[config.mk]
export PLATFORM = ihp-sg13g2
export DESIGN_NAME = branch_unit
export DESIGN_NICKNAME = d
export VERILOG_FILES = /design/src/rtl/branch_pkg.sv /design/src/rtl/branch_ras.sv /design/src/rtl/branch_unit.sv
export SDC_FILE = /design/constraint.sdc
export NUM_CORES = 1
export LEC_CHECK = 0
export BUFFER_PORTS_ARGS = -buffer_cell sg13g2_buf_2
export CORE_AREA = 18 18 224 166
export CTS_CLUSTER_DIAMETER = 150
export DETAILED_ROUTE_END_ITERATION = 8
export DIE_AREA = 0 0 242 184
export PLACE_DENSITY = 0.77
export SYNTH_ARGS = -nofsm -noshare
export SYNTH_HDL_FRONTEND = slang
export SYNTH_HIERARCHICAL = 1
export SYNTH_SLANG_ARGS = --single-unit
[constraint.sdc]
create_clock -name clk -period 1.7 [get_ports clk]
set_clock_uncertainty 0.2 [all_clocks]
set_input_delay 0.255 -clock clk [delete_from_list [all_inputs] [get_ports clk]]
set_output_delay 0.255 -clock clk [all_outputs]
set_load 0.02 [all_outputs]
[src/rtl/branch_pkg.sv]
`default_nettype none
// ============================================================================
//  Module      : branch_pkg
//  Description : Shared definitions for the branch unit: operation encodings,
//                ALU flag bit positions, FSM state type and the condition
//                evaluation helper.
//  Revision    : 1.0 - initial release
// ============================================================================
package branch_pkg;

    // Operation encodings carried on br_op; 11..15 are illegal.
    localparam logic [3:0] c_OP_B    = 4'd0;
    localparam logic [3:0] c_OP_BZ   = 4'd1;
    localparam logic [3:0] c_OP_BNZ  = 4'd2;
    localparam logic [3:0] c_OP_BCY  = 4'd3;
    localparam logic [3:0] c_OP_BNCY = 4'd4;
    localparam logic [3:0] c_OP_BS   = 4'd5;
    localparam logic [3:0] c_OP_BNS  = 4'd6;
    localparam logic [3:0] c_OP_BV   = 4'd7;
    localparam logic [3:0] c_OP_BNV  = 4'd8;
    localparam logic [3:0] c_OP_CALL = 4'd9;
    localparam logic [3:0] c_OP_RET  = 4'd10;

    // Bit positions inside the 4-bit flag word.
    localparam int c_FLAG_C = 3;
    localparam int c_FLAG_Z = 2;
    localparam int c_FLAG_S = 1;
    localparam int c_FLAG_V = 0;

    typedef enum logic [0:0] {
        ST_IDLE     = 1'b0,
        ST_REDIRECT = 1'b1
    } state_t;

    // Taken decision for the plain and conditional branches only; call and
    // ret are resolved by the caller because they depend on RAS state.
    function automatic logic cond_taken(input logic [3:0] op, input logic [3:0] flags);
        logic taken;
        taken = 1'b0;
        case (op)
            c_OP_B    : taken = 1'b1;
            c_OP_BZ   : taken =  flags[c_FLAG_Z];
            c_OP_BNZ  : taken = !flags[c_FLAG_Z];
            c_OP_BCY  : taken =  flags[c_FLAG_C];
            c_OP_BNCY : taken = !flags[c_FLAG_C];
            c_OP_BS   : taken =  flags[c_FLAG_S];
            c_OP_BNS  : taken = !flags[c_FLAG_S];
            c_OP_BV   : taken =  flags[c_FLAG_V];
            c_OP_BNV  : taken = !flags[c_FLAG_V];
            default   : taken = 1'b0;
        endcase
        return taken;
    endfunction

endpackage
`default_nettype wire

[src/rtl/branch_ras.sv]
`default_nettype none
// ============================================================================
//  Module      : branch_ras
//  Description : Circular return-address stack. A push while full overwrites
//                the oldest entry; a pop while empty changes nothing. Both
//                events raise sticky indicators that clear only on reset.
//  Ports       : clk, rst        - clock / synchronous active-high reset
//                push, push_data - push request and return address
//                pop             - pop request
//                top             - most recently pushed entry
//                empty           - no valid entries
//                ovf, unf        - sticky overflow / underflow
//  Revision    : 1.0 - initial release
// ============================================================================
module branch_ras #(
    parameter int ADDR_W    = 32,
    parameter int RAS_DEPTH = 4
) (
    input  logic              clk,
    input  logic              rst,
    input  logic              push,
    input  logic [ADDR_W-1:0] push_data,
    input  logic              pop,
    output logic [ADDR_W-1:0] top,
    output logic              empty,
    output logic              ovf,
    output logic              unf
);

    localparam int               c_PTR_W     = $clog2(RAS_DEPTH);
    localparam logic [c_PTR_W:0] c_DEPTH_CNT = (c_PTR_W + 1)'(RAS_DEPTH);

    logic [ADDR_W-1:0]  r_mem [RAS_DEPTH];
    logic [c_PTR_W-1:0] r_sp;       // next write slot; wraps naturally
    logic [c_PTR_W:0]   r_cnt;      // number of valid entries
    logic               r_ovf;
    logic               r_unf;
    logic [c_PTR_W-1:0] w_top_idx;
    logic               w_full;

    assign w_top_idx = r_sp - c_PTR_W'(1);
    assign w_full    = (r_cnt == c_DEPTH_CNT);
    assign empty     = (r_cnt == '0);
    assign top       = r_mem[w_top_idx];
    assign ovf       = r_ovf;
    assign unf       = r_unf;

    // When full, the slot at r_sp holds the oldest entry, so writing there and
    // advancing the pointer is exactly the overwrite-oldest behaviour.
    always_ff @(posedge clk) begin
        if (rst) begin
            r_sp  <= '0;
            r_cnt <= '0;
            r_ovf <= 1'b0;
            r_unf <= 1'b0;
        end else if (push) begin
            r_mem[r_sp] <= push_data;
            r_sp        <= r_sp + c_PTR_W'(1);
            if (w_full) begin
                r_ovf <= 1'b1;
            end else begin
                r_cnt <= r_cnt + (c_PTR_W + 1)'(1);
            end
        end else if (pop) begin
            if (empty) begin
                r_unf <= 1'b1;
            end else begin
                r_sp  <= w_top_idx;
                r_cnt <= r_cnt - (c_PTR_W + 1)'(1);
            end
        end
    end

endmodule
`default_nettype wire

[src/rtl/branch_unit.sv]
`default_nettype none
// ============================================================================
//  Module      : branch_unit
//  Description : Resolves branch/call/ret instructions against the stored ALU
//                flags (with same-cycle bypass of a flag write), manages the
//                return-address stack and issues a one-cycle registered
//                redirect/flush pulse for every taken branch.
//  Ports       : clk, rst                - clock / synchronous active-high reset
//                flag_we, flag_in        - ALU flag update {C,Z,S,V}
//                br_valid, br_op         - instruction presented and its opcode
//                br_target, pc_next_seq  - target and return address
//                br_ready                - instruction accepted this cycle
//                redirect, redirect_pc   - PC override strobe and new PC
//                flush                   - kill younger fetched instruction
//                flags_q                 - stored flags
//                ras_ovf, ras_unf        - sticky RAS overflow / underflow
//  Revision    : 1.0 - initial release
// ============================================================================
import branch_pkg::*;

module branch_unit #(
    parameter int ADDR_W    = 32,
    parameter int RAS_DEPTH = 4
) (
    input  logic              clk,
    input  logic              rst,
    input  logic              flag_we,
    input  logic [3:0]        flag_in,
    input  logic              br_valid,
    input  logic [3:0]        br_op,
    input  logic [ADDR_W-1:0] br_target,
    input  logic [ADDR_W-1:0] pc_next_seq,
    output logic              br_ready,
    output logic              redirect,
    output logic [ADDR_W-1:0] redirect_pc,
    output logic              flush,
    output logic [3:0]        flags_q,
    output logic              ras_ovf,
    output logic              ras_unf
);

    state_t            r_state;
    logic [3:0]        r_flags;
    logic [ADDR_W-1:0] r_redirect_pc;

    logic [3:0]        w_flags_eff;
    logic              w_accept;
    logic              w_taken;
    logic              w_push;
    logic              w_pop;
    logic [ADDR_W-1:0] w_target;
    logic [ADDR_W-1:0] w_ras_top;
    logic              w_ras_empty;

    // A flag write in the same cycle as the branch is visible to it.
    assign w_flags_eff = flag_we ? flag_in : r_flags;

    assign br_ready    = (r_state == ST_IDLE);
    assign w_accept    = br_valid && br_ready;
    assign w_push      = w_accept && (br_op == c_OP_CALL);
    assign w_pop       = w_accept && (br_op == c_OP_RET);
    assign w_target    = (br_op == c_OP_RET) ? w_ras_top : br_target;

    always_comb begin
        w_taken = 1'b0;
        case (br_op)
            c_OP_CALL : w_taken = 1'b1;
            c_OP_RET  : w_taken = !w_ras_empty;
            default   : w_taken = cond_taken(br_op, w_flags_eff);
        endcase
    end

    branch_ras #(
        .ADDR_W    (ADDR_W),
        .RAS_DEPTH (RAS_DEPTH)
    ) u_ras (
        .clk       (clk),
        .rst       (rst),
        .push      (w_push),
        .push_data (pc_next_seq),
        .pop       (w_pop),
        .top       (w_ras_top),
        .empty     (w_ras_empty),
        .ovf       (ras_ovf),
        .unf       (ras_unf)
    );

    always_ff @(posedge clk) begin
        if (rst) begin
            r_state       <= ST_IDLE;
            r_flags       <= 4'b0000;
            r_redirect_pc <= '0;
        end else begin
            if (flag_we) begin
                r_flags <= flag_in;
            end
            case (r_state)
                ST_IDLE: begin
                    if (w_accept && w_taken) begin
                        r_state       <= ST_REDIRECT;
                        r_redirect_pc <= w_target;
                    end
                end
                ST_REDIRECT: r_state <= ST_IDLE;
                default:     r_state <= ST_IDLE;
            endcase
        end
    end

    // Outputs come straight from registers: no path from br_valid to redirect.
    assign redirect    = (r_state == ST_REDIRECT);
    assign flush       = (r_state == ST_REDIRECT);
    assign redirect_pc = r_redirect_pc;
    assign flags_q     = r_flags;

endmodule
`default_nettype wire

==> results of run 1 <==
-- layer usage --
metal / share of wire / vias up
Metal2: 0.51 / 2601
Metal5: 0 / -
Metal1: - / 3129
Metal4: 0.011 / 0
Metal3: 0.48 / 65
-- placed cells by master, fill, tap and decap left out, types with 4 or more instances in the layout --
cell                    n
sg13g2_tiehi          172
sg13g2_dfrbpq_1       171
sg13g2_mux2_1         161
sg13g2_buf_2          132
sg13g2_dlygate4sd3_1   72
sg13g2_buf_8           51
sg13g2_buf_1           46
sg13g2_nor2_1          45
sg13g2_nor2b_1         41
sg13g2_a21oi_1         39
sg13g2_mux4_1          34
sg13g2_nor3_1          32
sg13g2_buf_16          16
sg13g2_inv_1           14
sg13g2_buf_4            7
sg13g2_nand2_1          6
sg13g2_nand2b_1         6
sg13g2_o21ai_1          5
sg13g2_mux2_2           4
sg13g2_nand3b_1         4
-- cell families (layout without fill, tap and decap cells) --
kind of cell,count (synthesis),count (layout)
AOI/OAI and AO/OA,45,45
other,2,172
DFF,172,172
buffers and inverters,52,340
muxes,199,199
and+or+nand+nor,146,146
xor gates and xnor gates,2,2
-- worst max-delay path, cell delays in order --
cell	delay [ps]
sg13g2_dlygate4sd3_1	360
sg13g2_buf_2	80
sg13g2_mux4_1	200
sg13g2_mux2_1	140
sg13g2_nand4_1	110
sg13g2_buf_2	110
sg13g2_nand2_2	80
sg13g2_buf_8	120
sg13g2_buf_2	90
sg13g2_mux2_1	160
-- final timing paths --
path / start / endpoint / depth (start not counted)
max: flag_in[1] / redirect_pc[5]$_SDFFE_PP0P_ / 10
min: br_target[8] / redirect_pc[8]$_SDFFE_PP0P_ / 4
max reg2reg: flush$_SDFF_PP0_ / redirect_pc[5]$_SDFFE_PP0P_ / 7
min reg2reg: u_ras/r_mem[3][21]$_DFFE_PP_ / u_ras/r_mem[3][21]$_DFFE_PP_ / 1
-- metrics by stage --
| step | utilization | worst slack (ps) | TNS, ps |
|---|---|---|---|
| CTS | 0.696 | 46.3 | 0 |
| global route | 0.696 | 0.296 | 0 |
| finish | 0.696 | 43.2 | 0 |
| floorplan | - | 12.4 | 0 |
| global placement | 0.602 | 0.477 | 0 |
| detailed placement | 0.602 | -38.7 | -1070 |
-- registers in the layout, summed over array words and instances, names as in the netlist --
| name | cells |
|---|---|
| redirect_pc | 32 |
| u_ras/r_mem | 128 |
| flags_q | 4 |
| u_ras/r_cnt | 3 |
| flush | 1 |
| u_ras/r_sp | 2 |
| u_ras/ovf | 1 |
| u_ras/unf | 1 |
-- what timing repair did --
item	4_1_cts	5_1_grt
setup buffers	0	0
endpoints found under the hold margin	165	0
hold buffers	73	0
gates resized for setup	0	3
setup endpoints to repair	0	42
-- area by class of cell --
class / instances / area share
Timing Repair Buffer: 276 / 0.158
Inverter: 3 / 0.000884
Tie cell: 172 / 0.0608
Sequential cell: 172 / 0.410
Multi-Input combinational cell: 392 / 0.293
Clock buffer: 49 / 0.0733
Clock inverter: 12 / 0.00318
-- power by group --
group,internal [mW],switching [mW]
Clock,2.81,1.34
Combinational,0.395,0.293
Sequential,5.78,0.0798
==> impl_results.md, run 1 <==
* Sequential-to-total area share from yosys stat at 0.555
* Overall overflow remaining after global route at 0
* Net count reported at finish at 1,142
* Number of pins with negative max-slew slack in the final report at 0
* Final cell count without fillers at 1,076
* Die Y-Extent at 184 µm
* HPWL after DPL at 21.0 mm
* Highest net fanout along the worst path at 7
* Filler Cells Inserted at 1,254
* Compound-cell area share of the yosys netlist at 0.0270
* Amount of wire on Metal3 after detailed routing at 14.1 mm
* Share of Yosys cell area claimed by the top area cell type at 0.555
* Biggest area contributors in the synthesized netlist: sg13g2_dfrbpq_1 (55%), sg13g2_mux2_1 (19%), sg13g2_mux4_1 (8.5%)
* Startpoint-to-endpoint class of the critical path: input pin to flop
* Via count at 5,795
* Leakage dissipation at 735 nW
* Number of clock sinks seen by CTS at 172
* Average cell area after synthesis at 24.6 µm²
* Setup repair after global routing missed its margin: false
* Fmax at 0.604 GHz
* WHS at 21.3 ps
* Per-cell via count in the routed design at 5.39
* Pre-Repair DR Iteration Count at 4
* Post-layout minimum cycle time at 1660 ps
* Area used by sequential logic in the layout at 8430 µm²
* Mapped Cells at 618
* Worst-path clk slew at 30 ps
* Metal4 Track Usage GR at 0.00109
* Initial core utilization at 0.515
* Summed instance area of the synthesized netlist at 15,200 µm²
* Total DRC errors in the routed layout at 0
* Clk Latency, worst-skew pair at 370 ps
* Largest area contributor in the netlist: sg13g2_dfrbpq_1
* Total power divided by cell area at 521 nW/µm²
* Prevailing post-synth register cell: sg13g2_dfrbpq_1
* Ratio of cells with drive above 1 in the final layout at 0.203
* Synth top cells by count: sg13g2_dfrbpq_1 (172), sg13g2_mux2_1 (161), sg13g2_nor2_1 (45)
* Number of max-cap violations at 0
* Most frequently used cell type in the post-synthesis netlist: sg13g2_dfrbpq_1
* Final setup fails at 0
* Data required time of the critical path at 1750 ps
* Largest family of logic cells by synthesized area: multiplexers
* CTS buffer count at 49
* TritonCTS clock tree: done
* Max-fanout violation count at 1
* Clk root buf: sg13g2_buf_8
* Worst ir drop on vdd at 7.98 mV
* Element type at the critical path end: flop
* Antenna Cells at 0
* Pin count of the biggest net entering global routing at 17
* Antenna violations before repair at 0
* Overall fraction of global-route tracks in use at 0.0890
* Detail-routed net length per standard cell at 27.2 µm
* Port buffer count at 116
* Power, Total at 10.7 mW
* Arrival time at the worst endpoint at 1700 ps
* Die footprint at 44,500 µm²
* Total Routed Length at 29.3 mm
* Die W at 242 µm
* Multi-input gate area in the final layout at 6020 µm²
* Number of placed I/O pins at 117
* First-iteration detailed-routing DRC count at 219
* Final standard cell area without fillers at 20,500 µm²
* Maximum buffer depth of the clock tree at 3
* Tap cells at 0
* Post-placement cell area at 17,800 µm²
* Placed cell count at 942
* Metal2 demand-to-capacity share in global routing at 0.203
* Standard-cell rows at 38
* Synth cell types at 30
* Placeable core region at 29,500 µm²
* Category of the worst setup path launch point: input pin
* Post-synthesis share of cell area spent on and, or, nand and nor gates at 0.0847
* Number of synthesis warnings at 4
* Global routing's busiest layer: Metal2
* Count of endpoints failing hold in the final timing report at 0
* Xor/xnor share of the synthesized area at 0.00191
* Violated checks: fanout limit
* Via count of the first global-routing pass at 6,581
* Metal2 routed wirelength after detailed routing at 14.8 mm
* Multiplexer area fraction after synthesis at 0.283
* Max-slew headroom at 0.889
* Slew at the pin closest to its max-slew limit at 278 ps
* Status: finished with violations
* Register bit total from synthesis at 172
* Final period util at 0.975
* Placer Congestion at 0.529
* Wire length of the first global-routing pass at 45.4 mm
* DR WL Metal4 at 324 µm
* Class of the most critical hold timing path: input pin to flop
* Number of levels the H-tree was split into at 5
* Area growth syn-to-layout at 35.1%
* Setup slack on the worst flop-to-flop path at 70 ps
* Post-route antenna net violation count at 0
* GRT Metal3 Usage at 0.157
Power figures use the tool's default switching activity.
==> run 2: changes to the inputs <==
Settings changed: CELL_PAD_IN_SITES_DETAIL_PLACEMENT set to 2, CELL_PAD_IN_SITES_GLOBAL_PLACEMENT set to 2, CORE_AREA 18 18 224 166 to 18 18 255 188, DIE_AREA 0 0 242 184 to 0 0 273 206, PLACE_DENSITY 0.77 to unset, PLACE_DENSITY_LB_ADDON set to 0.1.
==> run 2 against run 1 <==
The flow still finishes with violations (fanout limit). Final area is 1.1% higher. Die area is 26% higher. First-iteration DRC count is 5.5% lower. Global-route usage is 0.66 points lower. Count of clock-buffer cells in the layout stayed put. Power is 0.73% higher. Via count is 2.7% higher. Sequential share of layout area is 0.44 points lower.
==> impl_results.md, run 2 (same netlist as run 1, synthesis figures left out) <==
* Arrival time at the worst endpoint at 1710 ps
* Max-slew headroom at 0.897
* Final period util at 0.973
* Area growth syn-to-layout at 36.6%
* Placeable core region at 39,400 µm²
* WHS at 41.4 ps
* Total power divided by cell area at 519 nW/µm²
* Count of endpoints failing hold in the final timing report at 0
* Power, Total at 10.8 mW
* Setup repair after global routing missed its margin: false
* Max-fanout violation count at 1
* Overall overflow remaining after global route at 0
* Maximum buffer depth of the clock tree at 3
* Pin count of the biggest net entering global routing at 17
* Filler Cells Inserted at 2,226
* Port buffer count at 116
* Number of pins with negative max-slew slack in the final report at 0
* Worst ir drop on vdd at 5.49 mV
* Dominant cell type by count on the critical path: sg13g2_mux2_1
* Core occupancy in the finished layout at 0.527
* Number of placed I/O pins at 117
* Highest net fanout along the worst path at 8
* Area used by sequential logic in the layout at 8430 µm²
* Hold path cells at 5
* Ratio of cells with drive above 1 in the final layout at 0.209
* Setup slack on the worst flop-to-flop path at 160 ps
* Slew at the pin closest to its max-slew limit at 257 ps
* Antenna violations before repair at 0
* Depth of the most critical reg-to-reg path at 8
* Element type at the critical path end: flop
* Largest Register: u_ras/r_mem
* Final setup fails at 0
* Class of the most critical hold timing path: input pin to flop
* Initial core utilization at 0.386
* Final standard cell area without fillers at 20,800 µm²
* Total DRC errors in the routed layout at 0
* Multi-input gate area in the final layout at 6020 µm²
* Flip-flop count of the largest register, all copies and words added at 128
* Reg-to-reg critical path endpoint: u_ras/r_mem[2][12]$_DFFE_PP_
* Number of max-cap violations at 0
* Fmax at 0.605 GHz
* Critical register-to-register path startpoint: flush$_SDFF_PP0_
* Via count at 5,953
* Category of the worst setup path launch point: input pin
* Number of clock sinks seen by CTS at 172
* Die Y-Extent at 206 µm
* Most frequent cells in the layout: sg13g2_dfrbpq_1 (172), sg13g2_tiehi (172), sg13g2_mux2_1 (161), sg13g2_buf_2 (138), sg13g2_dlygate4sd3_1 (73)
* Via count of the first global-routing pass at 7,085
* Master of the slowest instance on the critical path: sg13g2_dlygate4sd3_1
* Data required time of the critical path at 1760 ps
* Startpoint-to-endpoint class of the critical path: input pin to flop
* Delay-heaviest family, CP: buffers and inverters
* Die footprint at 56,200 µm²
* Net count reported at finish at 1,147
* HPWL after DPL at 26.4 mm
* Clk root buf: sg13g2_buf_8
* Violated checks: fanout limit
* Total Routed Length at 34.8 mm
* Number of buffers and inverters on the critical path at 4
* Status: finished with violations
* Overall fraction of global-route tracks in use at 0.0824
* Standard-cell rows at 44
* Slowest stage delay, CP at 370 ps
* Placed cell count at 946
* Number of levels the H-tree was split into at 5
* Per-cell via count in the routed design at 5.51
* Summed negative setup slack over all endpoints at 0 ps
* Antenna Cells at 0
* CTS buffer count at 49
* Final Worst Setup Slack at 46.7 ps
* Clk Latency, worst-skew pair at 380 ps
* Placer Congestion at 0.501
* Worst-path cell chain: dlygate4sd3_1 -> buf_2 -> mux4_1 -> mux2_1 -> nand4_1 -> nand2_2 -> buf_8 -> buf_1 -> mux2_1
* Pre-Repair DR Iteration Count at 4
* Post-placement cell area at 18,000 µm²
* Final cell count without fillers at 1,081
* Die W at 273 µm
* Wire length of the first global-routing pass at 53.3 mm
* Leakage dissipation at 1310 nW
* Worst Hold Endpoint: flush$_SDFF_PP0_
* First-iteration detailed-routing DRC count at 207
* TritonCTS clock tree: done
* Post-layout minimum cycle time at 1650 ps
* Tap cells at 0
* Pre-CTS WS at -65.7 ps
* Post-route antenna net violation count at 0
* Worst-path clk slew at 30 ps
* Detail-routed net length per standard cell at 32.2 µm
* Beginning of the worst hold path: br_valid
* Total stage count of the critical path at 9
==> run 2: metal layers <==
metal   up-vias  routed length [µm]  global-route usage  part of all wire
Metal1     3141                   -                   -                 -
Metal4        0                 214                   0            0.0062
Metal5        -                   0                   0                 0
Metal3       24               15800               0.138              0.46
Metal2     2788               18700               0.197              0.54
==> run 2: worst reg2reg max path, stage delays in order (launching register included) <==
cell and delay [ps]:
sg13g2_dfrbpq_1 180, sg13g2_nor2b_1 80, sg13g2_nand2_1 60, sg13g2_nor2_1 170, sg13g2_nand3b_1 210, sg13g2_nor2_2 120
sg13g2_buf_8 120, sg13g2_buf_8 100, sg13g2_mux2_1 180
==> run 2: layout make-up <==
cell class,count,share of cell area
Sequential cell,172,0.406
Multi-Input combinational cell,392,0.290
Timing Repair Buffer,281,0.167
Clock buffer,49,0.0725
Tie cell,172,0.0602
Clock inverter,12,0.00315
Inverter,3,0.000874
==> run 2: power breakdown <==
group / total [mW] / switching [mW] / internal [mW]
clock: 4.19 / 1.38 / 2.81
sequential: 5.86 / 0.0860 / 5.78
combinational: 0.718 / 0.314 / 0.404
total: 10.8 / 1.78 / 8.99
==> run 2: what timing repair did <==
action,4_1_cts,5_1_grt
setup buffers,0,1
gates resized for setup,0,0
hold endpoints to repair,166,2
hold buffers,70,3
setup endpoints to repair,0,13
==> run 2: worst max-delay path by stage <==
stage,startpoint,to
after floorplan,br_op[3],u_ras/r_mem[2][10]$_DFFE_PP_
after global placement,br_op[3],redirect_pc[19]$_SDFFE_PP0P_
after detailed placement,br_op[3],redirect_pc[19]$_SDFFE_PP0P_
after CTS,flag_in[1],redirect_pc[25]$_SDFFE_PP0P_
after global routing,flag_in[1],redirect_pc[25]$_SDFFE_PP0P_
final,flag_in[1],redirect_pc[25]$_SDFFE_PP0P_
==> run 3: changes to the inputs <==
Settings changed: CORE_AREA 18 18 255 188 to 18 18 254 187, DIE_AREA 0 0 273 206 to 0 0 272 205, SYNTH_HIERARCHICAL 1 to unset.
==> run 3 against run 2 <==
The run ends with hold timing, fanout limit unresolved. Global-route usage shrank 0.25 points. Power hardly changed. Non-clock buffer count is 12 lower. Combinational power is 4.5% lower. Critical path type is now flop to flop. Critical endpoint is now u_ras.r_cnt[0]$_SDFFE_PP0P_. Largest cell class unchanged.
==> impl_results.md, run 3 <==
* Status: finished with violations
* Violated checks: hold timing, fanout limit
* Synth top cells by count: sg13g2_dfrbpq_1 (172), sg13g2_mux2_1 (130), sg13g2_nor2b_1 (38)
* Total DRC errors in the routed layout at 0
* Die Y-Extent at 205 µm
* Port buffer count at 116
* Pin count of the biggest net entering global routing at 17
* Antenna violations before repair at 0
* Biggest area contributors in the synthesized netlist: sg13g2_dfrbpq_1 (57%), sg13g2_mux2_1 (16%), sg13g2_mux4_1 (8.6%)
* TritonCTS clock tree: done
* Most frequent cells in the layout: sg13g2_dfrbpq_1 (172), sg13g2_tiehi (172), sg13g2_buf_2 (138), sg13g2_mux2_1 (130), sg13g2_dlygate4sd3_1 (69)
* Startpoint-to-endpoint class of the critical path: flop to flop
* Depth of the most critical reg-to-reg path at 6
* Setup repair after global routing missed its margin: true
* Sequential-to-total area share from yosys stat at 0.575
* Element type at the critical path end: flop
* Per-cell via count in the routed design at 5.63
* Die W at 272 µm
* Hold path cells at 3
* Via count at 5,808
* Final cell count without fillers at 1,032
* Slew at the pin closest to its max-slew limit at 217 ps
* Fmax at 0.616 GHz
* Post-route antenna net violation count at 0
* Master of the slowest instance on the critical path: sg13g2_dlygate4sd3_1
* Number of pins with negative max-slew slack in the final report at 0
* Max-slew headroom at 0.913
* Critical register-to-register path startpoint: flush$_SDFF_PP0_
* DR WL Metal4 at 433 µm
* Initial core utilization at 0.374
* Largest Register: u_ras.r_mem
* Net count reported at finish at 1,098
* Overall fraction of global-route tracks in use at 0.0799
* Summed instance area of the synthesized netlist at 14,700 µm²
* Number of levels the H-tree was split into at 5
* Count of endpoints failing hold in the final timing report at 1
* Register bit total from synthesis at 172
* Pre-Repair DR Iteration Count at 6
* Tap cells at 0
* Arrival time at the worst endpoint at 1690 ps
* Maximum buffer depth of the clock tree at 3
* Total power divided by cell area at 533 nW/µm²
* Standard-cell rows at 44
* Setup slack on the worst flop-to-flop path at 80 ps
* Category of the worst setup path launch point: flop
* Placeable core region at 39,200 µm²
* Antenna Cells at 0
* Clk Latency, worst-skew pair at 380 ps
* Worst Hold Endpoint: redirect_pc[30]$_SDFFE_PP0P_
* Slowest stage delay, CP at 380 ps
* Number of max-cap violations at 0
* Flip-flop count of the largest register, all copies and words added at 128
* Data required time of the critical path at 1760 ps
* Area growth syn-to-layout at 37.9%
* HPWL after DPL at 24.5 mm
* Final period util at 0.956
* Largest area contributor in the netlist: sg13g2_dfrbpq_1
* Leakage dissipation at 1340 nW
* Wire length of the first global-routing pass at 51.1 mm
* Total Routed Length at 33.4 mm
* Highest net fanout along the worst path at 7
* Worst-path cell chain: nand2b_2 -> nor4_2 -> buf_2 -> and2_1 -> nor4_1 -> dlygate4sd3_1
* Most frequently used cell type in the post-synthesis netlist: sg13g2_dfrbpq_1
* Via count of the first global-routing pass at 6,758
* Mapped Cells at 578
* Worst-path clk slew at 30 ps
* Die footprint at 55,800 µm²
* Clk root buf: sg13g2_buf_8
* Overall overflow remaining after global route at 0
* Average cell area after synthesis at 25.4 µm²
* Max-fanout violation count at 1
* Number of clock sinks seen by CTS at 172
* Multi-input gate area in the final layout at 5680 µm²
* Number of placed I/O pins at 117
* Class of the most critical hold timing path: input pin to flop
* First-iteration detailed-routing DRC count at 191
* Post-layout minimum cycle time at 1620 ps
* Filler Cells Inserted at 2,218
* Share of Yosys cell area claimed by the top area cell type at 0.575
* Reg-to-reg critical path endpoint: u_ras.r_cnt[0]$_SDFFE_PP0P_
* Placer Congestion at 0.497
* Placed cell count at 900
* Amount of wire on Metal3 after detailed routing at 13.8 mm
* Number of synthesis warnings at 1
* Area used by sequential logic in the layout at 8430 µm²
* Beginning of the worst hold path: br_target[30]
* WHS at -9.19 ps
* Ratio of cells with drive above 1 in the final layout at 0.233
* Metal2 routed wirelength after detailed routing at 19.2 mm
* Final setup fails at 0
* Synth cell types at 30
* CTS buffer count at 49
* Worst ir drop on vdd at 6.41 mV
* Prevailing post-synth register cell: sg13g2_dfrbpq_1
* Detail-routed net length per standard cell at 32.4 µm
[run 3: cell count changes in the layout (fill, tap and decap cells not counted), sizes merged, moves of 4 or more]
cell         previous run  this run
nor2                   47        11
a21oi                  39         6
a221oi                  0        33
nand2b                  7        38
nor3                   34         5
mux2                  165       137
o21ai                   5        33
buf                   257       249
dlygate4sd3            73        69
nand2                   7         3
nand3b                  4         0
[run 3: kinds of logic (layout without fill, tap and decap cells)]
| group | Yosys count | after routing | share of synthesized area |
|---|---|---|---|
| compound gates | 74 | 74 | 0.0584 |
| xor+xnor | 3 | 3 | 0.00297 |
| buf+inv | 53 | 336 | 0.0385 |
| flops | 172 | 172 | 0.575 |
| mux | 170 | 170 | 0.256 |
| other cells | 1 | 172 | 0.000495 |
| simple gates | 105 | 105 | 0.0685 |
[run 3: power by group]
| group | internal, mW | switching (mW) |
|---|---|---|
| sequential | 5.81 | 0.0949 |
| combinational | 0.374 | 0.311 |
| clock | 2.81 | 1.37 |
| total | 8.99 | 1.78 |
[run 3: worst max path at each step]
stage                                 from                           end  slack (ps)
final                     flush$_SDFF_PP0_   u_ras.r_cnt[0]$_SDFFE_PP0P_          80
after global routing      flush$_SDFF_PP0_  u_ras.r_mem[3][14]$_DFFE_PP_         -20
after CTS                 flush$_SDFF_PP0_   u_ras.r_cnt[0]$_SDFFE_PP0P_          50
after detailed placement          br_op[0]  redirect_pc[23]$_SDFFE_PP0P_         -50
after global placement            br_op[2]   u_ras.r_mem[2][8]$_DFFE_PP_          20
after floorplan                    flag_we   redirect_pc[0]$_SDFFE_PP0P_           7
[run 3: critical path: cells and delay by family, from the launching register on]
kind,cells,cell delay [ps]
buf+inv,2,570
simple gates,4,530
flops,1,220
[run 3: stage by stage]
stage               setup TNS, ps   util  power, mW  cell area (µm²)  setup slack, ps
global route                -64.4  0.516       11.1            20200            -18.1
finish                          0  0.516       10.8            20200             75.6
detailed placement           -177  0.446       6.52            17500            -47.6
global placement                0  0.446       6.49            17500             20.0
floorplan                       0      -       6.24            15900             7.46
CTS                             0  0.514       10.8            20100             49.6
[run 3: metal layers]
layer   share of wire  track usage  up-vias
Metal1              -            -     3039
Metal2           0.57        0.203     2716
Metal3           0.41        0.123       53
Metal4          0.013      0.00200        0
Metal5              0            0        -
[run 3: layout make-up]
cell class / count / area share
Clock buffer: 49 / 0.0744
Timing Repair Buffer: 269 / 0.161
Clock inverter: 12 / 0.00323
Inverter: 6 / 0.00162
Sequential cell: 172 / 0.417
Multi-Input combinational cell: 352 / 0.281
Tie cell: 172 / 0.0618
[run 3: timing repair]
action,CTS,global route
hold buffers,67,2
setup endpoints to repair,0,17
setup buffers,0,2
resized for setup,0,8
endpoints found under the hold margin,166,2
